[src/rtl/fp16_mul_sched.sv]
`default_nettype none
// ============================================================================
// Module   : fp16_mul_sched
// Purpose  : Round-robin two-port scheduler around one shared iterative
//            half-precision multiplier (shift-add, truncating, FTZ).
// Revision : 1.0  initial release
// ============================================================================
module fp16_mul_sched (
    input  logic        clk,
    input  logic        rst,
    input  logic        in0_valid,
    input  logic [15:0] in0_a,
    input  logic [15:0] in0_b,
    output logic        in0_ready,
    input  logic        in1_valid,
    input  logic [15:0] in1_a,
    input  logic [15:0] in1_b,
    output logic        in1_ready,
    output logic        out_valid,
    output logic [15:0] out_result,
    output logic        out_tag,
    input  logic        out_ready,
    output logic        busy
);

    typedef enum logic [1:0] {
        S_IDLE = 2'd0,
        S_MUL  = 2'd1,
        S_NORM = 2'd2,
        S_DONE = 2'd3
    } state_t;

    state_t      r_state;
    logic        r_rr;
    logic        r_tag;
    logic        r_out_valid;
    logic [3:0]  r_cnt;
    logic [21:0] r_acc;
    logic [15:0] r_a;
    logic [15:0] r_b;
    logic [15:0] r_result;

    logic        w_idle;
    logic        w_grant;
    logic [21:0] w_ma;
    logic [10:0] w_mb;
    logic        w_mb_bit;
    logic [6:0]  w_e_base;
    logic [6:0]  w_e;
    logic [9:0]  w_frac;
    logic        w_sign;
    logic        w_zero_op;
    logic [15:0] w_result;

    assign w_idle    = (r_state == S_IDLE);
    assign in0_ready = w_idle & in0_valid & (~in1_valid | ~r_rr);
    assign in1_ready = w_idle & in1_valid & (~in0_valid |  r_rr);
    assign w_grant   = in0_ready | in1_ready;

    // One partial product per MUL cycle, selected by the iteration count.
    assign w_ma     = {11'd0, 1'b1, r_a[9:0]} << r_cnt;
    assign w_mb     = {1'b1, r_b[9:0]};
    assign w_mb_bit = |(w_mb & (11'd1 << r_cnt));

    // Exponent kept 7-bit two's complement so underflow shows as <= 0.
    assign w_e_base  = {2'b00, r_a[14:10]} + {2'b00, r_b[14:10]} - 7'd15;
    assign w_e       = w_e_base + {6'd0, r_acc[21]};
    assign w_frac    = r_acc[21] ? r_acc[20:11] : r_acc[19:10];
    assign w_sign    = r_a[15] ^ r_b[15];
    assign w_zero_op = (r_a[14:10] == 5'd0) | (r_b[14:10] == 5'd0);

    always_comb begin
        w_result = {w_sign, w_e[4:0], w_frac};
        if (w_zero_op) begin
            w_result = {w_sign, 15'd0};
        end else if ($signed(w_e) >= 7'sd31) begin
            w_result = {w_sign, 5'h1F, 10'd0};
        end else if ($signed(w_e) <= 7'sd0) begin
            w_result = {w_sign, 15'd0};
        end
    end

    always_ff @(posedge clk) begin
        if (rst) begin
            r_state     <= S_IDLE;
            r_rr        <= 1'b0;
            r_tag       <= 1'b0;
            r_out_valid <= 1'b0;
            r_cnt       <= 4'd0;
            r_acc       <= 22'd0;
            r_a         <= 16'd0;
            r_b         <= 16'd0;
            r_result    <= 16'd0;
        end else begin
            case (r_state)
                S_IDLE: begin
                    if (w_grant) begin
                        r_a     <= in0_ready ? in0_a : in1_a;
                        r_b     <= in0_ready ? in0_b : in1_b;
                        r_tag   <= in1_ready;
                        r_rr    <= in0_ready;
                        r_cnt   <= 4'd0;
                        r_acc   <= 22'd0;
                        r_state <= S_MUL;
                    end
                end
                S_MUL: begin
                    if (w_mb_bit) begin
                        r_acc <= r_acc + w_ma;
                    end
                    if (r_cnt == 4'd10) begin
                        r_state <= S_NORM;
                    end else begin
                        r_cnt <= r_cnt + 4'd1;
                    end
                end
                S_NORM: begin
                    r_result    <= w_result;
                    r_out_valid <= 1'b1;
                    r_state     <= S_DONE;
                end
                S_DONE: begin
                    if (out_ready) begin
                        r_out_valid <= 1'b0;
                        r_state     <= S_IDLE;
                    end
                end
                default: r_state <= S_IDLE;
            endcase
        end
    end

    assign out_valid  = r_out_valid;
    assign out_result = r_result;
    assign out_tag    = r_tag;
    assign busy       = ~w_idle;

endmodule
`default_nettype wire

[config.mk]
export PLATFORM = ihp-sg13g2
export DESIGN_NAME = fp16_mul_sched
export DESIGN_NICKNAME = d
export VERILOG_FILES = /design/src/rtl/fp16_mul_sched.sv
export SDC_FILE = /design/constraint.sdc
export NUM_CORES = 1
export LEC_CHECK = 0
export BUFFER_PORTS_ARGS = -buffer_cell sg13g2_buf_2
export CELL_PAD_IN_SITES_DETAIL_PLACEMENT = 1
export CELL_PAD_IN_SITES_GLOBAL_PLACEMENT = 1
export CORE_MARGIN = 30
export CORE_UTILIZATION = 46
export DETAILED_ROUTE_END_ITERATION = 12
export GPL_TIMING_DRIVEN = 0
export PLACE_DENSITY_LB_ADDON = 0.08
export SYNTH_ARGS = -nofsm -noshare
export SYNTH_HDL_FRONTEND = slang
export SYNTH_SLANG_ARGS = --single-unit
[constraint.sdc]
create_clock -name clk -period 2.7 [get_ports clk]
set_input_delay 0.54 -clock clk [delete_from_list [all_inputs] [get_ports clk]]
set_output_delay 0.54 -clock clk [all_outputs]
set_load 0.01 [all_outputs]
[ihp-sg13g2_excerpts/config.mk]
# Excerpt of ihp-sg13g2/config.mk
# The design's config.mk overrides what is set with ?=.
export DONT_USE_CELLS += \
sg13g2_lgcp_1 \
sg13g2_sighold \
sg13g2_slgcp_1 \
sg13g2_dfrbp_2
export MIN_ROUTING_LAYER    ?= Metal2
export MAX_ROUTING_LAYER    ?= Metal5
[ihp-sg13g2_excerpts/tech.lef]
# Excerpt of ihp-sg13g2/lef/sg13g2_tech.lef
LAYER Metal2
  TYPE ROUTING ;
  DIRECTION VERTICAL ;
  PITCH 0.48 ;
  WIDTH 0.20 ;
END Metal2
LAYER Metal3
  TYPE ROUTING ;
  DIRECTION HORIZONTAL ;
  PITCH 0.42 ;
  WIDTH 0.20 ;
END Metal3
LAYER Metal4
  TYPE ROUTING ;
  DIRECTION VERTICAL ;
  PITCH 0.48 ;
  WIDTH 0.20 ;
END Metal4
LAYER Metal5
  TYPE ROUTING ;
  DIRECTION HORIZONTAL ;
  PITCH 0.42 ;
  WIDTH 0.20 ;
END Metal5
# Excerpt of ihp-sg13g2/lef/sg13g2_stdcell.lef
SITE CoreSite
  CLASS CORE ;
  SIZE 0.48 BY 3.78 ;
END CoreSite
[ihp-sg13g2_excerpts/setRC.tcl]
# Excerpt of ihp-sg13g2/setRC.tcl
# kohm/um and pF/um, for estimates until the routed wires are extracted.
set_layer_rc -layer Metal2 -resistance 2.53519E-03 -capacitance 1.69121E-04
set_layer_rc -layer Metal3 -resistance 1.54329E-03 -capacitance 1.82832E-04
set_layer_rc -layer Metal4 -resistance 6.31424E-04 -capacitance 1.66454E-04
set_layer_rc -layer Metal5 -resistance 6.84051E-04 -capacitance 8.57431E-05
set_wire_rc -signal -resistance 2.07259E-03 -capacitance 1.73072E-04
set_wire_rc -clock -resistance 2.48603E-03 -capacitance 1.44812E-04
[ihp-sg13g2_excerpts/cells.lib]
/* An excerpt, not the whole library; the values are those that the flow read. It holds, for a
   selection of cell families, the type with the most total area after synthesis (run 1). It also
   covers part of the worst setup path after layout (run 1). Some of that path's arcs have their
   delay table, in full. The other tables are samples, cut to their first index points. Everything
   else is left out. */
/* ihp-sg13g2/lib/sg13g2_stdcell_typ_1p20V_25C.lib */
library (sg13g2_stdcell_typ_1p20V_25C) {
  delay_model : table_lookup;
  capacitive_load_unit (1,pf);
  leakage_power_unit : "1pW";
  time_unit : "1ns";
  voltage_unit : "1V";
  nom_temperature : 25;
  nom_voltage : 1.2;
  operating_conditions (sg13g2_stdcell_typ_1p20V_25C) {
    process : 1;
    temperature : 25;
    voltage : 1.2;
  }
  lu_table_template (TIMING_DELAY_7x7ds1) {
    variable_1 : input_net_transition;
    variable_2 : total_output_net_capacitance;
  }
  power_lut_template (passive_POWER_7x1ds1) {
    variable_1 : input_transition_time;
  }
  cell (sg13g2_and4_1) {
    area : 14.5152;
    pin (X) {
      direction : "output";
      function : "(A*B*C*D)";
      timing () {
        related_pin : "A";
        timing_sense : positive_unate;
        timing_type : combinational;
        cell_rise (TIMING_DELAY_7x7ds1) {
          index_1 ("0.0186, 0.0966, 0.174, 0.3294, 0.6408, 1.263, 2.5074");
          index_2 ("0.001, 0.0234, 0.039, 0.0648, 0.108, 0.18, 0.3");
          values ( \
            "0.113783, 0.19665, 0.242218, 0.314731, 0.434768, 0.634549, 0.966897", \
            "0.14386, 0.227413, 0.2729, 0.345443, 0.465448, 0.665044, 0.997441", \
            "0.168425, 0.252895, 0.298685, 0.371451, 0.491633, 0.691146, 1.02355", \
            "0.205512, 0.291996, 0.338017, 0.410977, 0.531537, 0.730977, 1.06367", \
            "0.258575, 0.351427, 0.397371, 0.469836, 0.589715, 0.788515, 1.12142", \
            "0.332953, 0.439785, 0.486001, 0.559043, 0.678693, 0.87797, 1.20978", \
            "0.438103, 0.566954, 0.618976, 0.693217, 0.813993, 1.01386, 1.3455" \
          );
        }
      }
    }
    pin (A) {
      direction : "input";
      capacitance : 0.00236977;
      rise_capacitance : 0.0023564;
      fall_capacitance : 0.00238314;
    }
    pin (B) {
      direction : "input";
      capacitance : 0.00249579;
      rise_capacitance : 0.00253026;
      fall_capacitance : 0.00246131;
    }
    pin (C) {
      direction : "input";
      capacitance : 0.00249119;
      rise_capacitance : 0.00253497;
      fall_capacitance : 0.00244741;
    }
    pin (D) {
      direction : "input";
      capacitance : 0.00249915;
      rise_capacitance : 0.00255237;
      fall_capacitance : 0.00244592;
    }
  }
  cell (sg13g2_buf_2) {
    area : 9.072;
    pin (X) {
      direction : "output";
      function : "A";
      timing () {
        related_pin : "A";
        timing_sense : positive_unate;
        timing_type : combinational;
        cell_fall (TIMING_DELAY_7x7ds1) {
          index_1 ("0.0186, 0.0966, 0.174, 0.3294, 0.6408, 1.263, 2.5074");
          index_2 ("0.001, 0.0468, 0.078, 0.1296, 0.216, 0.36, 0.6");
          values ( \
            "0.0610477, 0.122568, 0.157706, 0.215185, 0.311077, 0.470558, 0.736255", \
            "0.0973287, 0.160149, 0.195372, 0.252816, 0.348678, 0.508213, 0.773823", \
            "0.121182, 0.185907, 0.221283, 0.278717, 0.374545, 0.533945, 0.799671", \
            "0.154834, 0.224317, 0.259635, 0.317004, 0.4127, 0.572011, 0.837483", \
            "0.200369, 0.278554, 0.314848, 0.371552, 0.466412, 0.625818, 0.890958", \
            "0.25536, 0.348347, 0.386094, 0.442896, 0.537948, 0.696205, 0.961124", \
            "0.323575, 0.436744, 0.478766, 0.539276, 0.635419, 0.794093, 1.05872" \
          );
        }
      }
    }
    pin (A) {
      direction : "input";
      capacitance : 0.00261926;
      rise_capacitance : 0.002663;
      fall_capacitance : 0.00257552;
    }
  }
  cell (sg13g2_dfrbpq_1) {
    area : 48.9888;
    cell_leakage_power : 510.516;
    pin (Q) {
      direction : "output";
      function : "IQ";
    }
    pin (CLK) {
      direction : "input";
      capacitance : 0.00276968;
      rise_capacitance : 0.00296935;
      fall_capacitance : 0.00253673;
      internal_power () {
        rise_power (passive_POWER_7x1ds1) {
          index_1 ("0.0186, 0.0966, 0.174");
          values ( \
            "0.0110468, 0.0106605, 0.0106869" \
          );
        }
      }
    }
    pin (D) {
      direction : "input";
      capacitance : 0.00141962;
      rise_capacitance : 0.00140953;
      fall_capacitance : 0.00142972;
    }
    pin (RESET_B) {
      direction : "input";
      capacitance : 0.00508666;
      rise_capacitance : 0.00509659;
      fall_capacitance : 0.00507838;
    }
    ff (IQ,IQN) {
      clear : "RESET_B'";
      clocked_on : "CLK";
      next_state : "D";
    }
  }
  cell (sg13g2_mux2_1) {
    area : 18.144;
    cell_leakage_power : 246.339;
    pin (X) {
      direction : "output";
      function : "(!S*A0)+(S*A1)";
    }
    pin (A0) {
      direction : "input";
      capacitance : 0.00278055;
      rise_capacitance : 0.00282301;
      fall_capacitance : 0.00273808;
    }
    pin (A1) {
      direction : "input";
      capacitance : 0.00288461;
      rise_capacitance : 0.0029269;
      fall_capacitance : 0.00284232;
    }
    pin (S) {
      direction : "input";
      capacitance : 0.00505031;
      rise_capacitance : 0.00509659;
      fall_capacitance : 0.00500403;
    }
  }
  cell (sg13g2_nor2_1) {
    area : 7.2576;
    cell_leakage_power : 82.9235;
    pin (Y) {
      direction : "output";
      function : "!(A+B)";
    }
    pin (A) {
      direction : "input";
      capacitance : 0.00304068;
      rise_capacitance : 0.00301218;
      fall_capacitance : 0.00306918;
    }
    pin (B) {
      direction : "input";
      capacitance : 0.00291906;
      rise_capacitance : 0.00299277;
      fall_capacitance : 0.00284534;
    }
  }
  cell (sg13g2_o21ai_1) {
    area : 9.072;
    cell_leakage_power : 126.64;
    pin (Y) {
      direction : "output";
      function : "!((A1+A2)*B1)";
      timing () {
        related_pin : "A1";
        timing_sense : negative_unate;
        timing_type : combinational;
        cell_fall (TIMING_DELAY_7x7ds1) {
          index_1 ("0.0186, 0.0966, 0.174, 0.3294, 0.6408, 1.263, 2.5074");
          index_2 ("0.001, 0.0234, 0.039, 0.0648, 0.108, 0.18, 0.3");
          values ( \
            "0.0463427, 0.141384, 0.206096, 0.312835, 0.491527, 0.788969, 1.28459", \
            "0.0732122, 0.176555, 0.241735, 0.348663, 0.527427, 0.824863, 1.32033", \
            "0.089886, 0.206298, 0.274053, 0.382101, 0.560917, 0.858647, 1.35448", \
            "0.11147, 0.254549, 0.329951, 0.444608, 0.626838, 0.925009, 1.42063", \
            "0.137592, 0.328458, 0.419869, 0.550991, 0.749079, 1.05726, 1.55546", \
            "0.166737, 0.433131, 0.552685, 0.716619, 0.949946, 1.29328, 1.81636", \
            "0.199399, 0.565233, 0.732938, 0.954609, 1.25187, 1.66783, 2.264" \
          );
        }
      }
    }
    pin (A1) {
      direction : "input";
      capacitance : 0.00337155;
      rise_capacitance : 0.00346418;
      fall_capacitance : 0.00327892;
    }
    pin (A2) {
      direction : "input";
      capacitance : 0.0033406;
      rise_capacitance : 0.00352754;
      fall_capacitance : 0.00315366;
    }
    pin (B1) {
      direction : "input";
      capacitance : 0.00320963;
      rise_capacitance : 0.00329962;
      fall_capacitance : 0.00311964;
    }
  }
}
# ---- Word-level counts from Yosys, hierarchy flattened
# Cells that the tools add are included.
dict set report word_totals {
  regBits 79
  in_bits 69
  output_inout_bits 21
  elab_cells 70
}
dict set report classes {
  n_addsub 5
  magnitude_cmp 2
  eq_ne 9
  n_shift 2
  muxes 18
  bitwise 14
  reduce_logical 11
}
# cell n
set ops {}
lappend ops {{2-to-1 mux 15 bit} 3}
lappend ops {{2-to-1 mux 22 bit} 2}
lappend ops {{case mux 22 bit (2 select lines)} 1}
lappend ops {{2-to-1 mux 16 bit} 2}
lappend ops {{adder 22 bit} 1}
lappend ops {{left shift 11 x 4 -> 22 bit} 1}
lappend ops {{AND 11 bit} 1}
lappend ops {{OR reduction 11 bit} 1}
lappend ops {{left shift 1 x 4 -> 11 bit (first input constant)} 1}
lappend ops {{zero test 5 bit} 2}
lappend ops {{2-to-1 mux 10 bit} 1}
lappend ops {{AND reduction 3 bit} 3}
lappend ops {{2-to-1 mux 4 bit} 2}
lappend ops {{!= test 2 bit (second input constant)} 4}
lappend ops {{case mux 2 bit (4 select lines)} 1}
lappend ops {{case mux 4 bit (2 select lines)} 1}
lappend ops {{adder 7 x 1 -> 7 bit} 1}
lappend ops {{>= comparator 7 x 6 -> 1 bit (second input constant)} 1}
lappend ops {{<= comparator 7 x 1 -> 1 bit (second input constant)} 1}
lappend ops {{subtractor 6 x 4 -> 7 bit (second input constant)} 1}
lappend ops {{adder 5 x 5 -> 6 bit} 1}
lappend ops {{2-to-1 mux 2 bit} 3}
lappend ops {{adder 4 x 1 -> 4 bit (second input constant)} 1}
lappend ops {{AND 1 bit} 4}
lappend ops {{other kinds (12)} 21}

# ---- Logic depth before layout (Yosys ltp)
# Gate-level depths: netlist (run 1).
dict set report logic_depth {
  word_depth 7
  ltp_mapped 18
  ltp_nobuf 14
}

# ---- Least setup slack after synthesis (run 1)
# No wires, ideal clock.
dict set report synth_path {
  kind {register to register}
  startpoint {register r_cnt[1]}
  endpoint {register r_acc[19]}
  setup_time_ns 0.138
  arrival_ns 2.270
  required_time_ns 2.562
  slack_ns 0.291
  stages_incl_launch_ff 17
  path_buffers 2
  cell_sequence {dfrbpq_1 > buf_8 > mux2_1 > mux4_1 > a22oi_1 > buf_1 > a21oi_1 > a221oi_1 > and4_1 > a221oi_1 > nor3_1 > a221oi_1 > o21ai_1 > nand2_1 > xnor2_1 > or2_1 > a221oi_1}
}
dict set report synth_between {
  elab_chain_cells 5
  word_cells_on_any_way 9
  cone_classes {add/sub (1); eq/ne (1); shift (2); mux (2); bitwise (1); reduce/logical (2)}
}
# item line
set synth_lines {}
lappend synth_lines {{start, declared} 37} ;# logic [3:0] r_cnt;
lappend synth_lines {{start signal, assigned} 114} ;# r_cnt <= r_cnt + 4'd1;
lappend synth_lines {{parallel branches: the longest is 5 deep, another holds adder 22 bit} n/a}
lappend synth_lines {{end signal, assigned} 109} ;# r_acc <= r_acc + w_ma;
lappend synth_lines {{end, declared} 38} ;# logic [21:0] r_acc;
# Parallel ways; which one is timed is not known. The select of a mux whose other input is x is not followed.
# A chain may end at the register's enable or synchronous reset.

# ---- Worst setup path after layout (run 1)
dict set report layout_path {
  startpoint {register r_cnt[0]}
  endpoint {register r_acc[21]}
}
# The elaborated chain is that of the path after synthesis.

# ---- Cells and area after synthesis (run 1), for the excerpt's cell types
# cell n total_area_um2
set synth_cell_usage {}
lappend synth_cell_usage {dfrbpq_1 79 3870.1}
lappend synth_cell_usage {nor2_1 152 1103.2}
lappend synth_cell_usage {mux2_1 49 889.1}
lappend synth_cell_usage {o21ai_1 55 499.0}
lappend synth_cell_usage {buf_2 9 81.6}
lappend synth_cell_usage {and4_1 3 43.5}
lappend synth_cell_usage {{types not in the excerpt (31)} 475 4715.9}
lappend synth_cell_usage {total 822 11202.4}

# ---- Worst setup path after layout (run 1), arc by arc
# Extracted parasitics: loads include the wires, and delays are computed at the effective capacitance, not at the whole load.
dict set report layout_path_start {
  kind {register to register}
  launch_clock_arrival_ns 0.2953
}
# cell pins edge_in_out wire_delay_in_ns in_slew_ns output_load_pF arc_delay_ns t_out_ns
set layout_arcs {}
lappend layout_arcs {dfrbpq_2 CLK->Q rise->fall 0.0000 0.0288 0.0182 0.1951 0.4904}
lappend layout_arcs {buf_16 A->X fall->fall 0.0001 0.0406 0.0484 0.0819 0.5724}
lappend layout_arcs {nor3_2 B->Y fall->rise 0.0007 0.0252 0.0337 0.2127 0.7859}
lappend layout_arcs {and3_1 B->X rise->rise 0.0008 0.2376 0.0247 0.2491 1.0357}
lappend layout_arcs {and4_1 A->X rise->rise 0.0006 0.1138 0.0103 0.1839 1.2202}
lappend layout_arcs {a221oi_1 C1->Y rise->fall 0.0002 0.0671 0.0072 0.0587 1.2791}
lappend layout_arcs {buf_2 A->X fall->fall 0.0001 0.0899 0.0192 0.1189 1.3981}
lappend layout_arcs {buf_2 A->X fall->fall 0.0005 0.0429 0.0099 0.0843 1.4830}
lappend layout_arcs {o21ai_1 A2->Y fall->rise 0.0001 0.0284 0.0090 0.1187 1.6018}
lappend layout_arcs {nand4_1 B->Y rise->fall 0.0000 0.1302 0.0114 0.1929 1.7947}
lappend layout_arcs {buf_2 A->X fall->fall 0.0002 0.1707 0.0173 0.1429 1.9379}
lappend layout_arcs {a221oi_1 A1->Y fall->rise 0.0006 0.0429 0.0051 0.1527 2.0913}
lappend layout_arcs {buf_2 A->X rise->rise 0.0001 0.1320 0.0142 0.1252 2.2166}
lappend layout_arcs {o21ai_1 A1->Y rise->fall 0.0002 0.0432 0.0080 0.0853 2.3020}
lappend layout_arcs {a221oi_1 B2->Y fall->rise 0.0001 0.0658 0.0053 0.1631 2.4652}
lappend layout_arcs {buf_2 A->X rise->rise 0.0000 0.1340 0.0202 0.1353 2.6005}
lappend layout_arcs {buf_1 A->X rise->rise 0.0004 0.0544 0.0053 0.0777 2.6786}
lappend layout_arcs {and2_1 B->X rise->rise 0.0001 0.0321 0.0081 0.0980 2.7767}
lappend layout_arcs {a221oi_1 C1->Y rise->fall 0.0000 0.0494 0.0069 0.0508 2.8276}
lappend layout_arcs {nor4_2 D->Y fall->rise 0.0001 0.0985 0.0078 0.1284 2.9560}
lappend layout_arcs {mux2_1 S->X rise->fall 0.0001 0.1311 0.0083 0.2029 3.1590}
lappend layout_arcs {nor2_2 B->Y fall->rise 0.0001 0.0513 0.0053 0.0539 3.2130}
dict set report layout_capture {
  arrival_ns 3.2131
  required_time_ns 2.8735
  slack_ns -0.3396
}

==> out/results.txt, run 1 <==
number of endpoints failing setup at the final stage -> 11
Die Area -> 46700 um2
worst hold margin -> 302 ps
outcome -> complete, but fails checks
Reg clk slew, reported paths -> 30 ps
Vias -> 7012
Clk pwr share -> 35.2%
drt wl/cell -> 29.7 um
Critical R2R Launch -> r_cnt[0]$_SDFFE_PP0P_
CTS root buffer -> sg13g2_buf_8
share of cells above drive strength 1 -> 16.6%
Yosys warning total -> 1
CP max FO -> 7
number of synthesized register bits -> 79
Vias/cell -> 6.20
detailed placement HPWL -> 24300 um
I/O Buffers -> 88
commonest cells after routing, fill and taps aside -> 154 x sg13g2_buf_1, 148 x sg13g2_nor2_1, 112 x sg13g2_buf_2, 79 x sg13g2_tiehi, 74 x sg13g2_dfrbpq_1
most instantiated flip-flop cell in the synthesis netlist -> sg13g2_dfrbpq_1
RSZ-0062 raised after global routing -> true
final wirelength -> 33600 um
fraction of power spent switching nets -> 21.8%
number of max-cap violations -> 0
most common cell after layout, fill and taps aside -> sg13g2_buf_1
fin crit share -> 113%
Final Core Density -> 61.1%
Vert. Die Dim -> 216 um
TritonCTS clock tree -> done
final estimated routing congestion in global placement -> 0.557
die width -> 216 um
top achievable clock speed -> 0.329 GHz
type of element launching the critical path -> register
worst setup path class -> reg2reg
buffer levels on the longest clock path -> 2
cell repeated most along the worst path -> sg13g2_buf_2
final hold violation count -> 0
area of the placeable core -> 24100 um2
required time worst endpoint -> 2870 ps
Pint -> 2.85 mW
worst slew margin relative to its limit -> 89.3%
Tap Count -> 0
DR DRC count -> 0
data arrival at the endpoint of the critical path -> 3210 ps
nature of the critical path endpoint -> register
smallest setup slack after layout -> -340 ps
total area of sequential cells -> 3880 um2
cell type of the slowest stage on the worst timing path -> sg13g2_and3_1
CTS H-tree lvls -> 4
initial cell density of the core -> 46.5%
sinks on the clock net -> 79
timing startpoint of the critical path -> r_cnt[0]$_SDFFE_PP0P_
count of distinct cell types in the synthesized netlist -> 37
post-synthesis instance area -> 11200 um2
sequential cell fraction of total power -> 46.5%
count of nets left with antenna violations after detail routing -> 0
Total Nets Final -> 1201
later-pin clock latency in the skew report -> 300 ps
number of detailed-routing iterations run before antenna repair -> 5
Area Growth Syn to Fin -> 31.5%
number of max-fanout violations in the final report -> 1
time the final worst path needs with I/O delays and setup -> 3040 ps
FILL cells -> 1751
multi-input gate area in the final layout -> 6610 um2
chain of cells forming the critical path -> buf_16, nor3_2, and3_1, and4_1, a221oi_1, buf_2, buf_2, o21ai_1, nand4_1, buf_2, a221oi_1, buf_2, o21ai_1, a221oi_1, buf_2, buf_1, and2_1, a221oi_1, nor4_2, mux2_1, nor2_2
pin slew with the least headroom to its limit -> 269 ps
relative contribution of combinational cells to total power -> 18.3%
number of CTS-inserted buffers -> 17
slowest cell delay on critical path -> 250 ps
power density relative to cell area -> 247 nW/um2
startpoint of the tightest hold check path -> out_valid$_SDFFE_PP0P_
Congestion Overflow GR -> 0
Top-Level Pins -> 90
Post-Synthesis Mean Instance Area -> 13.6 um2
starting DRC count in detailed routing -> 438
switching power of the nets -> 794 uW
largest voltage drop on the vdd net -> 0.00687 V
Post-CTS Hold Fix Bufs -> 0
final count of pins violating max slew -> 0
Setup Skew -> 5.81 ps
Std-Cell Rows -> 41
violations in the final reports -> max-fanout violations, negative setup slack
vias in the first global route -> 6722
Mapped Cells -> 822
sequential element share of the synthesized area -> 34.5%
GRT Overall Usage -> 8.64%
initial antenna violation count -> 0
Static Leakage -> 551 nW
worst hold path class -> reg2reg
total inserted antenna cells -> 0
global-route wire length before repair -> 47100 um
maximum number of pins on one net before global-route repair -> 17
total power after layout -> 3.64 mW
==> layer usage <==
metal | global-route usage (%) | routed length [um]
Metal5 | 0 | 47
Metal4 | 0.156 | 1950
Metal3 | 14.0 | 14500
Metal2 | 21.2 | 17100
==> cells by family (layout without fill, tap and decap cells) <==
| family | after synthesis | after routing | synth area share [%] |
|---|---|---|---|
| AO/OA/AOI/OAI | 177 | 177 | 16.5 |
| XOR/XNOR | 26 | 26 | 3.37 |
| flip-flops | 79 | 79 | 34.5 |
| other | 1 | 79 | 0.0648 |
| AND/OR/NAND/NOR | 373 | 373 | 27.8 |
| multiplexers | 56 | 56 | 10.3 |
| buffers and inverters | 110 | 341 | 7.39 |
==> power by group through the flow <==
| stage | sequential [mW] | clock (mW) | combinational [mW] |
|---|---|---|---|
| floorplan | 1.69 | 0 | 0.400 |
| global placement | 1.70 | 0 | 0.534 |
| detailed placement | 1.70 | 0 | 0.566 |
| CTS | 1.69 | 1.31 | 0.592 |
| global route | 1.70 | 1.35 | 0.723 |
| finish | 1.69 | 1.28 | 0.667 |
==> worst max-delay path: cells and delay by family, from the launching register on <==
family / cells / cell delay [ps]
compound gates: 6 / 630
mux: 1 / 200
buf+inv: 7 / 770
flops: 1 / 200
simple gates: 7 / 1110
==> per-stage QoR <==
stage | TNS, ps | instances | setup WS [ps] | instance area, um2
3_5_place_dp | -3970 | 1033 | -433 | 12900
2_1_floorplan | 0 | 900 | 291 | 11800
5_1_grt | -3380 | 1131 | -518 | 14700
6_report | -1440 | 1131 | -340 | 14700
3_3_place_gp | -354 | 988 | -123 | 12600
4_1_cts | 0 | 1075 | 0.631 | 14000
==> state kept, by name, indices dropped and copies added (netlist names) <==
signal and flops:
r_cnt 4, r_a 16, r_acc 22, out_tag 1, out_valid 1, out_result 16
r_b 16, r_state 2, r_rr 1
==> what timing repair did <==
item                                    in CTS  in global routing
resized for setup                           33                 49
pin swaps                                   22                 45
endpoints found under the setup margin      15                 21
setup buffers                               26                 61
hold endpoints to repair                     0                  0
==> cell type report <==
class                           instances  share of cell area [%]
Multi-Input combinational cell        632                    44.9
Sequential cell                        79                    26.3
Timing Repair Buffer                  217                    13.6
Clock buffer                           17                    5.09
Buffer                                 71                    4.88
Tie cell                               79                    3.89
Inverter                               35                    1.29
Clock inverter                          1                  0.0370
==> synthesized netlist by cell type (all sizes together), types with 3 or more instances <==
library cell | count | area share [%]
nor2 | 153 | 9.9
nand2b | 17 | 1.4
and4 | 3 | 0.39
buf | 75 | 5.7
inv | 35 | 1.7
and2 | 17 | 1.4
or2 | 11 | 0.89
a22oi | 40 | 3.9
nor3 | 47 | 3.9
mux4 | 7 | 2.4
nand2 | 64 | 4.1
dfrbpq | 79 | 35
a221oi | 23 | 3.0
mux2 | 49 | 7.9
xnor2 | 16 | 2.1
o21ai | 55 | 4.5
and3 | 8 | 0.91
nor4 | 3 | 0.39
nand3 | 22 | 1.8
a21oi | 48 | 4.0
a21o | 11 | 1.2
nand3b | 7 | 0.79
nor2b | 13 | 1.1
xor2 | 10 | 1.3
nand4 | 6 | 0.58
==> final timing paths <==
kind / end / slack [ps] / cells after the start
min: out_valid$_SDFFE_PP0P_ / 300 / 2
min reg2reg: out_valid$_SDFFE_PP0P_ / 300 / 2
max reg2reg: r_acc[21]$_SDFFE_PP0P_ / -340 / 21
max: r_acc[21]$_SDFFE_PP0P_ / -340 / 21
(Power assumes the default switching activity.)
==> inputs of run 2 (changes only) <==
--- a/config.mk
+++ b/config.mk
@@ -6,10 +6,8 @@
 export NUM_CORES = 1
 export LEC_CHECK = 0
 export BUFFER_PORTS_ARGS = -buffer_cell sg13g2_buf_2
-export CELL_PAD_IN_SITES_DETAIL_PLACEMENT = 1
-export CELL_PAD_IN_SITES_GLOBAL_PLACEMENT = 1
 export CORE_MARGIN = 30
-export CORE_UTILIZATION = 46
+export CORE_UTILIZATION = 60
 export DETAILED_ROUTE_END_ITERATION = 12
 export GPL_TIMING_DRIVEN = 0
 export PLACE_DENSITY_LB_ADDON = 0.08
==> run 2 against run 1 <==
The run still ends with max-fanout violations, negative setup slack unresolved. Via count is 3.8% lower. Sequential power hardly changed. Clock skew is 1.4 ps lower. Non-clock buffer count is 32 lower. Critical path depth is 2 lower. Critical path type unchanged. Critical endpoint is now r_acc[19]$_SDFFE_PP0P_.
==> out/results.txt, run 2 (synthesis results as in run 1) <==
total power after layout -> 3.07 mW (was 3.64 mW)
die width -> 197 um (was 216 um)
GRT Overall Usage -> 9.25% (was 8.64%)
worst hold path class -> reg2reg (unchanged)
count of nets left with antenna violations after detail routing -> 0 (unchanged)
smallest setup slack after layout -> -47.5 ps (was -340 ps)
starting DRC count in detailed routing -> 489 (was 438)
worst hold margin -> 297 ps (was 302 ps)
number of detailed-routing iterations run before antenna repair -> 5 (unchanged)
detailed placement HPWL -> 21700 um (was 24300 um)
total inserted antenna cells -> 0 (unchanged)
CP max FO -> 8 (was 7)
worst setup path class -> reg2reg (unchanged)
largest voltage drop on the vdd net -> 0.00923 V (was 0.00687 V)
vias in the first global route -> 6256 (was 6722)
fin crit share -> 102% (was 113%)
maximum number of pins on one net before global-route repair -> 17 (unchanged)
Congestion Overflow GR -> 0 (unchanged)
most common cell after layout, fill and taps aside -> sg13g2_nor2_1 (was sg13g2_buf_1)
max reg flops -> 22 (unchanged)
RSZ-0062 raised after global routing -> true (unchanged)
initial antenna violation count -> 0 (unchanged)
power density relative to cell area -> 220 nW/um2 (was 247 nW/um2)
Vias/cell -> 6.14 (was 6.20)
initial cell density of the core -> 60.4% (was 46.5%)
number of endpoints failing setup at the final stage -> 4 (was 11)
time the final worst path needs with I/O delays and setup -> 2750 ps (was 3040 ps)
number of max-cap violations -> 0 (unchanged)
Reg clk slew, reported paths -> 40 ps (was 30 ps)
outcome -> complete, but fails checks (unchanged)
Area Growth Syn to Fin -> 24.6% (was 31.5%)
Vias -> 6749 (was 7012)
final hold violation count -> 0 (unchanged)
sinks on the clock net -> 79 (unchanged)
multi-input gate area in the final layout -> 6580 um2 (was 6610 um2)
worst slew margin relative to its limit -> 90.0% (was 89.3%)
pin slew with the least headroom to its limit -> 250 ps (was 269 ps)
Die Area -> 38700 um2 (was 46700 um2)
global-route wire length before repair -> 41600 um (was 47100 um)
violations in the final reports -> max-fanout violations, negative setup slack (unchanged)
area of the placeable core -> 18600 um2 (was 24100 um2)
CTS root buffer -> sg13g2_buf_4 (was sg13g2_buf_8)
Std-Cell Rows -> 36 (was 41)
Vert. Die Dim -> 197 um (was 216 um)
drt wl/cell -> 25.6 um (was 29.7 um)
type of element launching the critical path -> register (unchanged)
top achievable clock speed -> 0.364 GHz (was 0.329 GHz)
nature of the critical path endpoint -> register (unchanged)
TritonCTS clock tree -> done (unchanged)
Top-Level Pins -> 90 (unchanged)
final estimated routing congestion in global placement -> 0.560 (was 0.557)
Post-CTS Hold Fix Bufs -> 0 (unchanged)
final wirelength -> 28100 um (was 33600 um)
top register by number of flip-flops -> r_acc (unchanged)
buffer levels on the longest clock path -> 2 (unchanged)
Static Leakage -> 361 nW (was 551 nW)
Total Nets Final -> 1169 (was 1201)
Tap Count -> 0 (unchanged)
FILL cells -> 909 (was 1751)
data arrival at the endpoint of the critical path -> 2940 ps (was 3210 ps)
later-pin clock latency in the skew report -> 340 ps (was 300 ps)
number of max-fanout violations in the final report -> 1 (unchanged)
required time worst endpoint -> 2900 ps (was 2870 ps)
DR DRC count -> 0 (unchanged)
Setup Skew -> 4.46 ps (was 5.81 ps)
number of CTS-inserted buffers -> 17 (unchanged)
commonest cells after routing, fill and taps aside -> 150 x sg13g2_nor2_1, 128 x sg13g2_buf_1, 112 x sg13g2_buf_2, 79 x sg13g2_tiehi, 77 x sg13g2_dfrbpq_1 (was 154 x sg13g2_buf_1, 148 x sg13g2_nor2_1, 112 x sg13g2_buf_2, 79 x sg13g2_tiehi, 74 x sg13g2_dfrbpq_1)
I/O Buffers -> 88 (unchanged)
CTS H-tree lvls -> 4 (unchanged)
share of cells above drive strength 1 -> 15.6% (was 16.6%)
total area of sequential cells -> 3870 um2 (was 3880 um2)
final count of pins violating max slew -> 0 (unchanged)
run 2: final timing paths:
path,endpoint,slack [ps],depth (start not counted),start
max,r_acc[19]$_SDFFE_PP0P_,-50,19,r_cnt[1]$_SDFFE_PP0P_
min reg2reg,out_result[14]$_SDFFE_PP0P_,300,2,out_result[14]$_SDFFE_PP0P_
min,out_result[14]$_SDFFE_PP0P_,300,2,out_result[14]$_SDFFE_PP0P_
max reg2reg,r_acc[19]$_SDFFE_PP0P_,-50,19,r_cnt[1]$_SDFFE_PP0P_
run 2: report_power, final:
| part | internal, mW | switching [mW] | total, mW |
|---|---|---|---|
| sequential | 1.66 | 0.0305 | 1.69 |
| clock | 0.448 | 0.315 | 0.763 |
| combinational | 0.276 | 0.340 | 0.616 |
run 2: through the flow:
| stage | std cells | utilization [%] | instance area [um2] | TNS, ps | setup slack [ps] |
|---|---|---|---|---|---|
| after floorplan | 900 | - | 11800 | 0 | 291 |
| after global placement | 988 | 67.8 | 12600 | -196 | -71.6 |
| after detailed placement | 1032 | 69.5 | 12900 | -2900 | -418 |
| after CTS | 1076 | 73.2 | 13600 | 0 | 0.877 |
| after global routing | 1099 | 75.2 | 14000 | -799 | -183 |
| final | 1099 | 75.2 | 14000 | -107 | -47.5 |
run 2: critical path, stage by stage (launching register included):
cell and delay (ps):
sg13g2_dfrbpq_2 220, sg13g2_buf_8 100, sg13g2_buf_16 70, sg13g2_nand2b_1 140, sg13g2_mux4_1 250, sg13g2_a22oi_1 110
sg13g2_buf_2 110, sg13g2_a21oi_1 40, sg13g2_a221oi_1 200, sg13g2_and4_1 210, sg13g2_a221oi_1 110, sg13g2_buf_1 100
sg13g2_nor3_2 80, sg13g2_a221oi_1 110, sg13g2_buf_2 120, sg13g2_o21ai_1 150, sg13g2_nand2_1 100, sg13g2_xnor2_1 130
sg13g2_or2_1 120, sg13g2_a221oi_1 130
run 2: what timing repair did:
item,in CTS,in global routing
pin swaps,17,26
gates resized for setup,27,35
endpoints found under the setup margin,12,20
setup buffers,27,25
run 2: area by class of cell:
class                   count  area share (%)
flip-flops and latches     79            27.8
repair buffers            183            12.1
inverters                  35            1.37
clock buffers              17            2.81
clock inverters             1          0.0390
tie cells                  79            4.11
multi-input cells         632            47.1
plain buffers              73            4.73
run 2: layer usage:
layer,routed length [um],track usage [%]
Metal4,1810,0.307
Metal2,13900,22.4
Metal5,26,0
Metal3,12400,15.1
==> inputs of run 3 (changes only) <==
--- a/config.mk
+++ b/config.mk
@@ -11,6 +11,7 @@
 export DETAILED_ROUTE_END_ITERATION = 12
 export GPL_TIMING_DRIVEN = 0
 export PLACE_DENSITY_LB_ADDON = 0.08
+export SETUP_SLACK_MARGIN = 0.3
 export SYNTH_ARGS = -nofsm -noshare
 export SYNTH_HDL_FRONTEND = slang
 export SYNTH_SLANG_ARGS = --single-unit
==> run 3 against run 2 <==
The run still ends with max-fanout violations, negative setup slack unresolved. Clock power about the same. Die area unchanged. Via count increased by 14%. First-iteration DRC count increased by 53%. Routed wire length increased by 19%. Sequential share of layout area decreased by 2.0 points. Clock skew increased by 9.6 ps. Critical path depth unchanged. Final area increased by 7.8%. Setup slack got worse by 370 ps. Sequential cell count unchanged. Sequential power about the same. Critical path type unchanged.
==> out/results.txt, run 3 (synthesis results as in run 1) <==
Vias -> 7671 (was 6749)
CTS H-tree lvls -> 4 (unchanged)
final hold violation count -> 0 (unchanged)
CTS root buffer -> sg13g2_buf_4 (unchanged)
largest voltage drop on the vdd net -> 0.00515 V (was 0.00923 V)
power density relative to cell area -> 213 nW/um2 (was 220 nW/um2)
number of endpoints failing setup at the final stage -> 15 (was 4)
slowest cell delay on critical path -> 430 ps (was 250 ps)
required time worst endpoint -> 2870 ps (was 2900 ps)
drt wl/cell -> 27.7 um (was 25.6 um)
GRT Overall Usage -> 10.5% (was 9.25%)
Vias/cell -> 6.36 (was 6.14)
cell type of the slowest stage on the worst timing path -> sg13g2_a221oi_1 (was sg13g2_mux4_1)
nature of the critical path endpoint -> register (unchanged)
type of element launching the critical path -> register (unchanged)
Tap Count -> 0 (unchanged)
Static Leakage -> 327 nW (was 361 nW)
data arrival at the endpoint of the critical path -> 3290 ps (was 2940 ps)
Die Area -> 38700 um2 (unchanged)
max reg flops -> 22 (unchanged)
Total Nets Final -> 1277 (was 1169)
most common cell after layout, fill and taps aside -> sg13g2_buf_1 (was sg13g2_nor2_1)
number of CTS-inserted buffers -> 17 (unchanged)
pin slew with the least headroom to its limit -> 491 ps (was 250 ps)
starting DRC count in detailed routing -> 750 (was 489)
maximum number of pins on one net before global-route repair -> 17 (unchanged)
I/O Buffers -> 88 (unchanged)
count of nets left with antenna violations after detail routing -> 0 (unchanged)
smallest setup slack after layout -> -419 ps (was -47.5 ps)
RSZ-0062 raised after global routing -> true (unchanged)
buffer levels on the longest clock path -> 2 (unchanged)
worst slew margin relative to its limit -> 80.4% (was 90.0%)
cell repeated most along the worst path -> sg13g2_a221oi_1 (unchanged)
vias in the first global route -> 6977 (was 6256)
DR DRC count -> 0 (unchanged)
initial cell density of the core -> 60.4% (unchanged)
share of cells above drive strength 1 -> 17.9% (was 15.6%)
total inserted antenna cells -> 0 (unchanged)
number of max-fanout violations in the final report -> 1 (unchanged)
Reg clk slew, reported paths -> 30 ps (was 40 ps)
area of the placeable core -> 18600 um2 (unchanged)
final wirelength -> 33400 um (was 28100 um)
worst hold path class -> reg2reg (unchanged)
time the final worst path needs with I/O delays and setup -> 3120 ps (was 2750 ps)
number of detailed-routing iterations run before antenna repair -> 4 (was 5)
Std-Cell Rows -> 36 (unchanged)
CP max FO -> 6 (was 8)
outcome -> complete, but fails checks (unchanged)
Setup Skew -> 14.1 ps (was 4.46 ps)
global-route wire length before repair -> 46900 um (was 41600 um)
Area Growth Syn to Fin -> 34.3% (was 24.6%)
chain of cells forming the critical path -> buf_16, buf_16, buf_16, mux2_2, buf_1, a21o_1, a221oi_1, nand4_1, nand4_1, buf_4, a221oi_1, buf_2, nor3_2, a221oi_1, o21ai_1, nand2b_1, nand3_1, or2_1, a221oi_1 (was buf_8, buf_16, nand2b_1, mux4_1, a22oi_1, buf_2, a21oi_1, a221oi_1, and4_1, a221oi_1, buf_1, nor3_2, a221oi_1, buf_2, o21ai_1, nand2_1, xnor2_1, or2_1, a221oi_1)
initial antenna violation count -> 0 (unchanged)
worst setup path class -> reg2reg (unchanged)
final count of pins violating max slew -> 0 (unchanged)
Top-Level Pins -> 90 (unchanged)
worst path bufs/invs -> 6 (was 5)
detailed placement HPWL -> 21600 um (was 21700 um)
worst hold margin -> 297 ps (about the same)
Congestion Overflow GR -> 0 (unchanged)
final estimated routing congestion in global placement -> 0.560 (about the same)
setup slack at placement -> -438 ps (was -418 ps)
fin crit share -> 116% (was 102%)
commonest cells after routing, fill and taps aside -> 209 x sg13g2_buf_1, 149 x sg13g2_nor2_1, 127 x sg13g2_buf_2, 79 x sg13g2_tiehi, 74 x sg13g2_dfrbpq_1 (was 150 x sg13g2_nor2_1, 128 x sg13g2_buf_1, 112 x sg13g2_buf_2, 79 x sg13g2_tiehi, 77 x sg13g2_dfrbpq_1)
sinks on the clock net -> 79 (unchanged)
top achievable clock speed -> 0.321 GHz (was 0.364 GHz)
number of max-cap violations -> 0 (unchanged)
violations in the final reports -> max-fanout violations, negative setup slack (unchanged)
Vert. Die Dim -> 197 um (unchanged)
gate family responsible for the most delay along the worst path -> compound AO/OA/AOI/OAI gates (unchanged)
top register by number of flip-flops -> r_acc (unchanged)
TritonCTS clock tree -> done (unchanged)
die width -> 197 um (unchanged)
later-pin clock latency in the skew report -> 350 ps (was 340 ps)
## run 3: changes by cell type in the layout (fill, tap and decap cells not counted), moves of 6 or more
cell            delta
sg13g2_a21oi_1     -6
sg13g2_a21oi_2     +6
sg13g2_buf_1      +81
sg13g2_buf_2      +15
sg13g2_buf_8       +7
## run 3: worst paths after layout
| kind | startpoint | end | slack [ps] | cells past startpoint |
|---|---|---|---|---|
| setup / recovery | r_cnt[0]$_SDFFE_PP0P_ | r_acc[20]$_SDFFE_PP0P_ | -420 | 19 |
| hold / removal | out_result[14]$_SDFFE_PP0P_ | out_result[14]$_SDFFE_PP0P_ | 300 | 2 |
| setup reg to reg | r_cnt[0]$_SDFFE_PP0P_ | r_acc[20]$_SDFFE_PP0P_ | -420 | 19 |
| hold reg to reg | out_result[14]$_SDFFE_PP0P_ | out_result[14]$_SDFFE_PP0P_ | 300 | 2 |
## run 3: worst reg2reg max path: stages, from the launching register on
cell	delay [ps]
sg13g2_dfrbpq_2	200
sg13g2_buf_16	80
sg13g2_buf_16	70
sg13g2_buf_16	60
sg13g2_mux2_2	190
sg13g2_buf_1	80
sg13g2_a21o_1	160
sg13g2_a221oi_1	430
sg13g2_nand4_1	260
sg13g2_nand4_1	110
sg13g2_buf_4	120
sg13g2_a221oi_1	70
sg13g2_buf_2	100
sg13g2_nor3_2	120
sg13g2_a221oi_1	170
sg13g2_o21ai_1	180
sg13g2_nand2b_1	120
sg13g2_nand3_1	100
sg13g2_or2_1	130
sg13g2_a221oi_1	190
## run 3: power breakdown
part | switching [mW] | internal [mW]
sequential | 0.0307 | 1.66
clock | 0.318 | 0.448
combinational | 0.401 | 0.341
## run 3: cell type report
| type | count | area, um2 |
|---|---|---|
| buffer | 75 | 737 |
| clock buffer | 17 | 392 |
| clock inverter | 1 | 5.44 |
| fill | 767 | 3510 |
| inverter | 35 | 191 |
| multi-input combinational | 632 | 6640 |
| sequential | 79 | 3880 |
| tie | 79 | 573 |
| timing repair buffer | 289 | 2630 |
## run 3: timing repair
item | CTS | global route
hold buffers | 0 | 0
setup buffers | 114 | 42
pin swaps | 40 | 32
setup endpoints to repair | 28 | 30
gates resized for setup | 63 | 57
gates cloned | 0 | 0
## run 3: layer usage
layer   track usage [%]  wire [um]  vias up
Metal1                -          -     3604
Metal2             25.8      14800     3415
Metal3             15.9      13700      618
Metal4             1.58       4730       34
Metal5           0.0180        162        -
## run 3: through the flow
stage          std cells  utilization [%]  TNS, ps  total power, mW  instance area [um2]
6_report            1207             81.1    -4200             3.20                15000
5_1_grt             1207             81.1    -6240             3.31                15000
4_1_cts             1164             78.0        0             3.10                14500
3_5_place_dp        1032             69.5    -2760             2.25                12900
3_3_place_gp         988             67.8     -171             2.22                12600
2_1_floorplan        900                -        0             2.09                11800
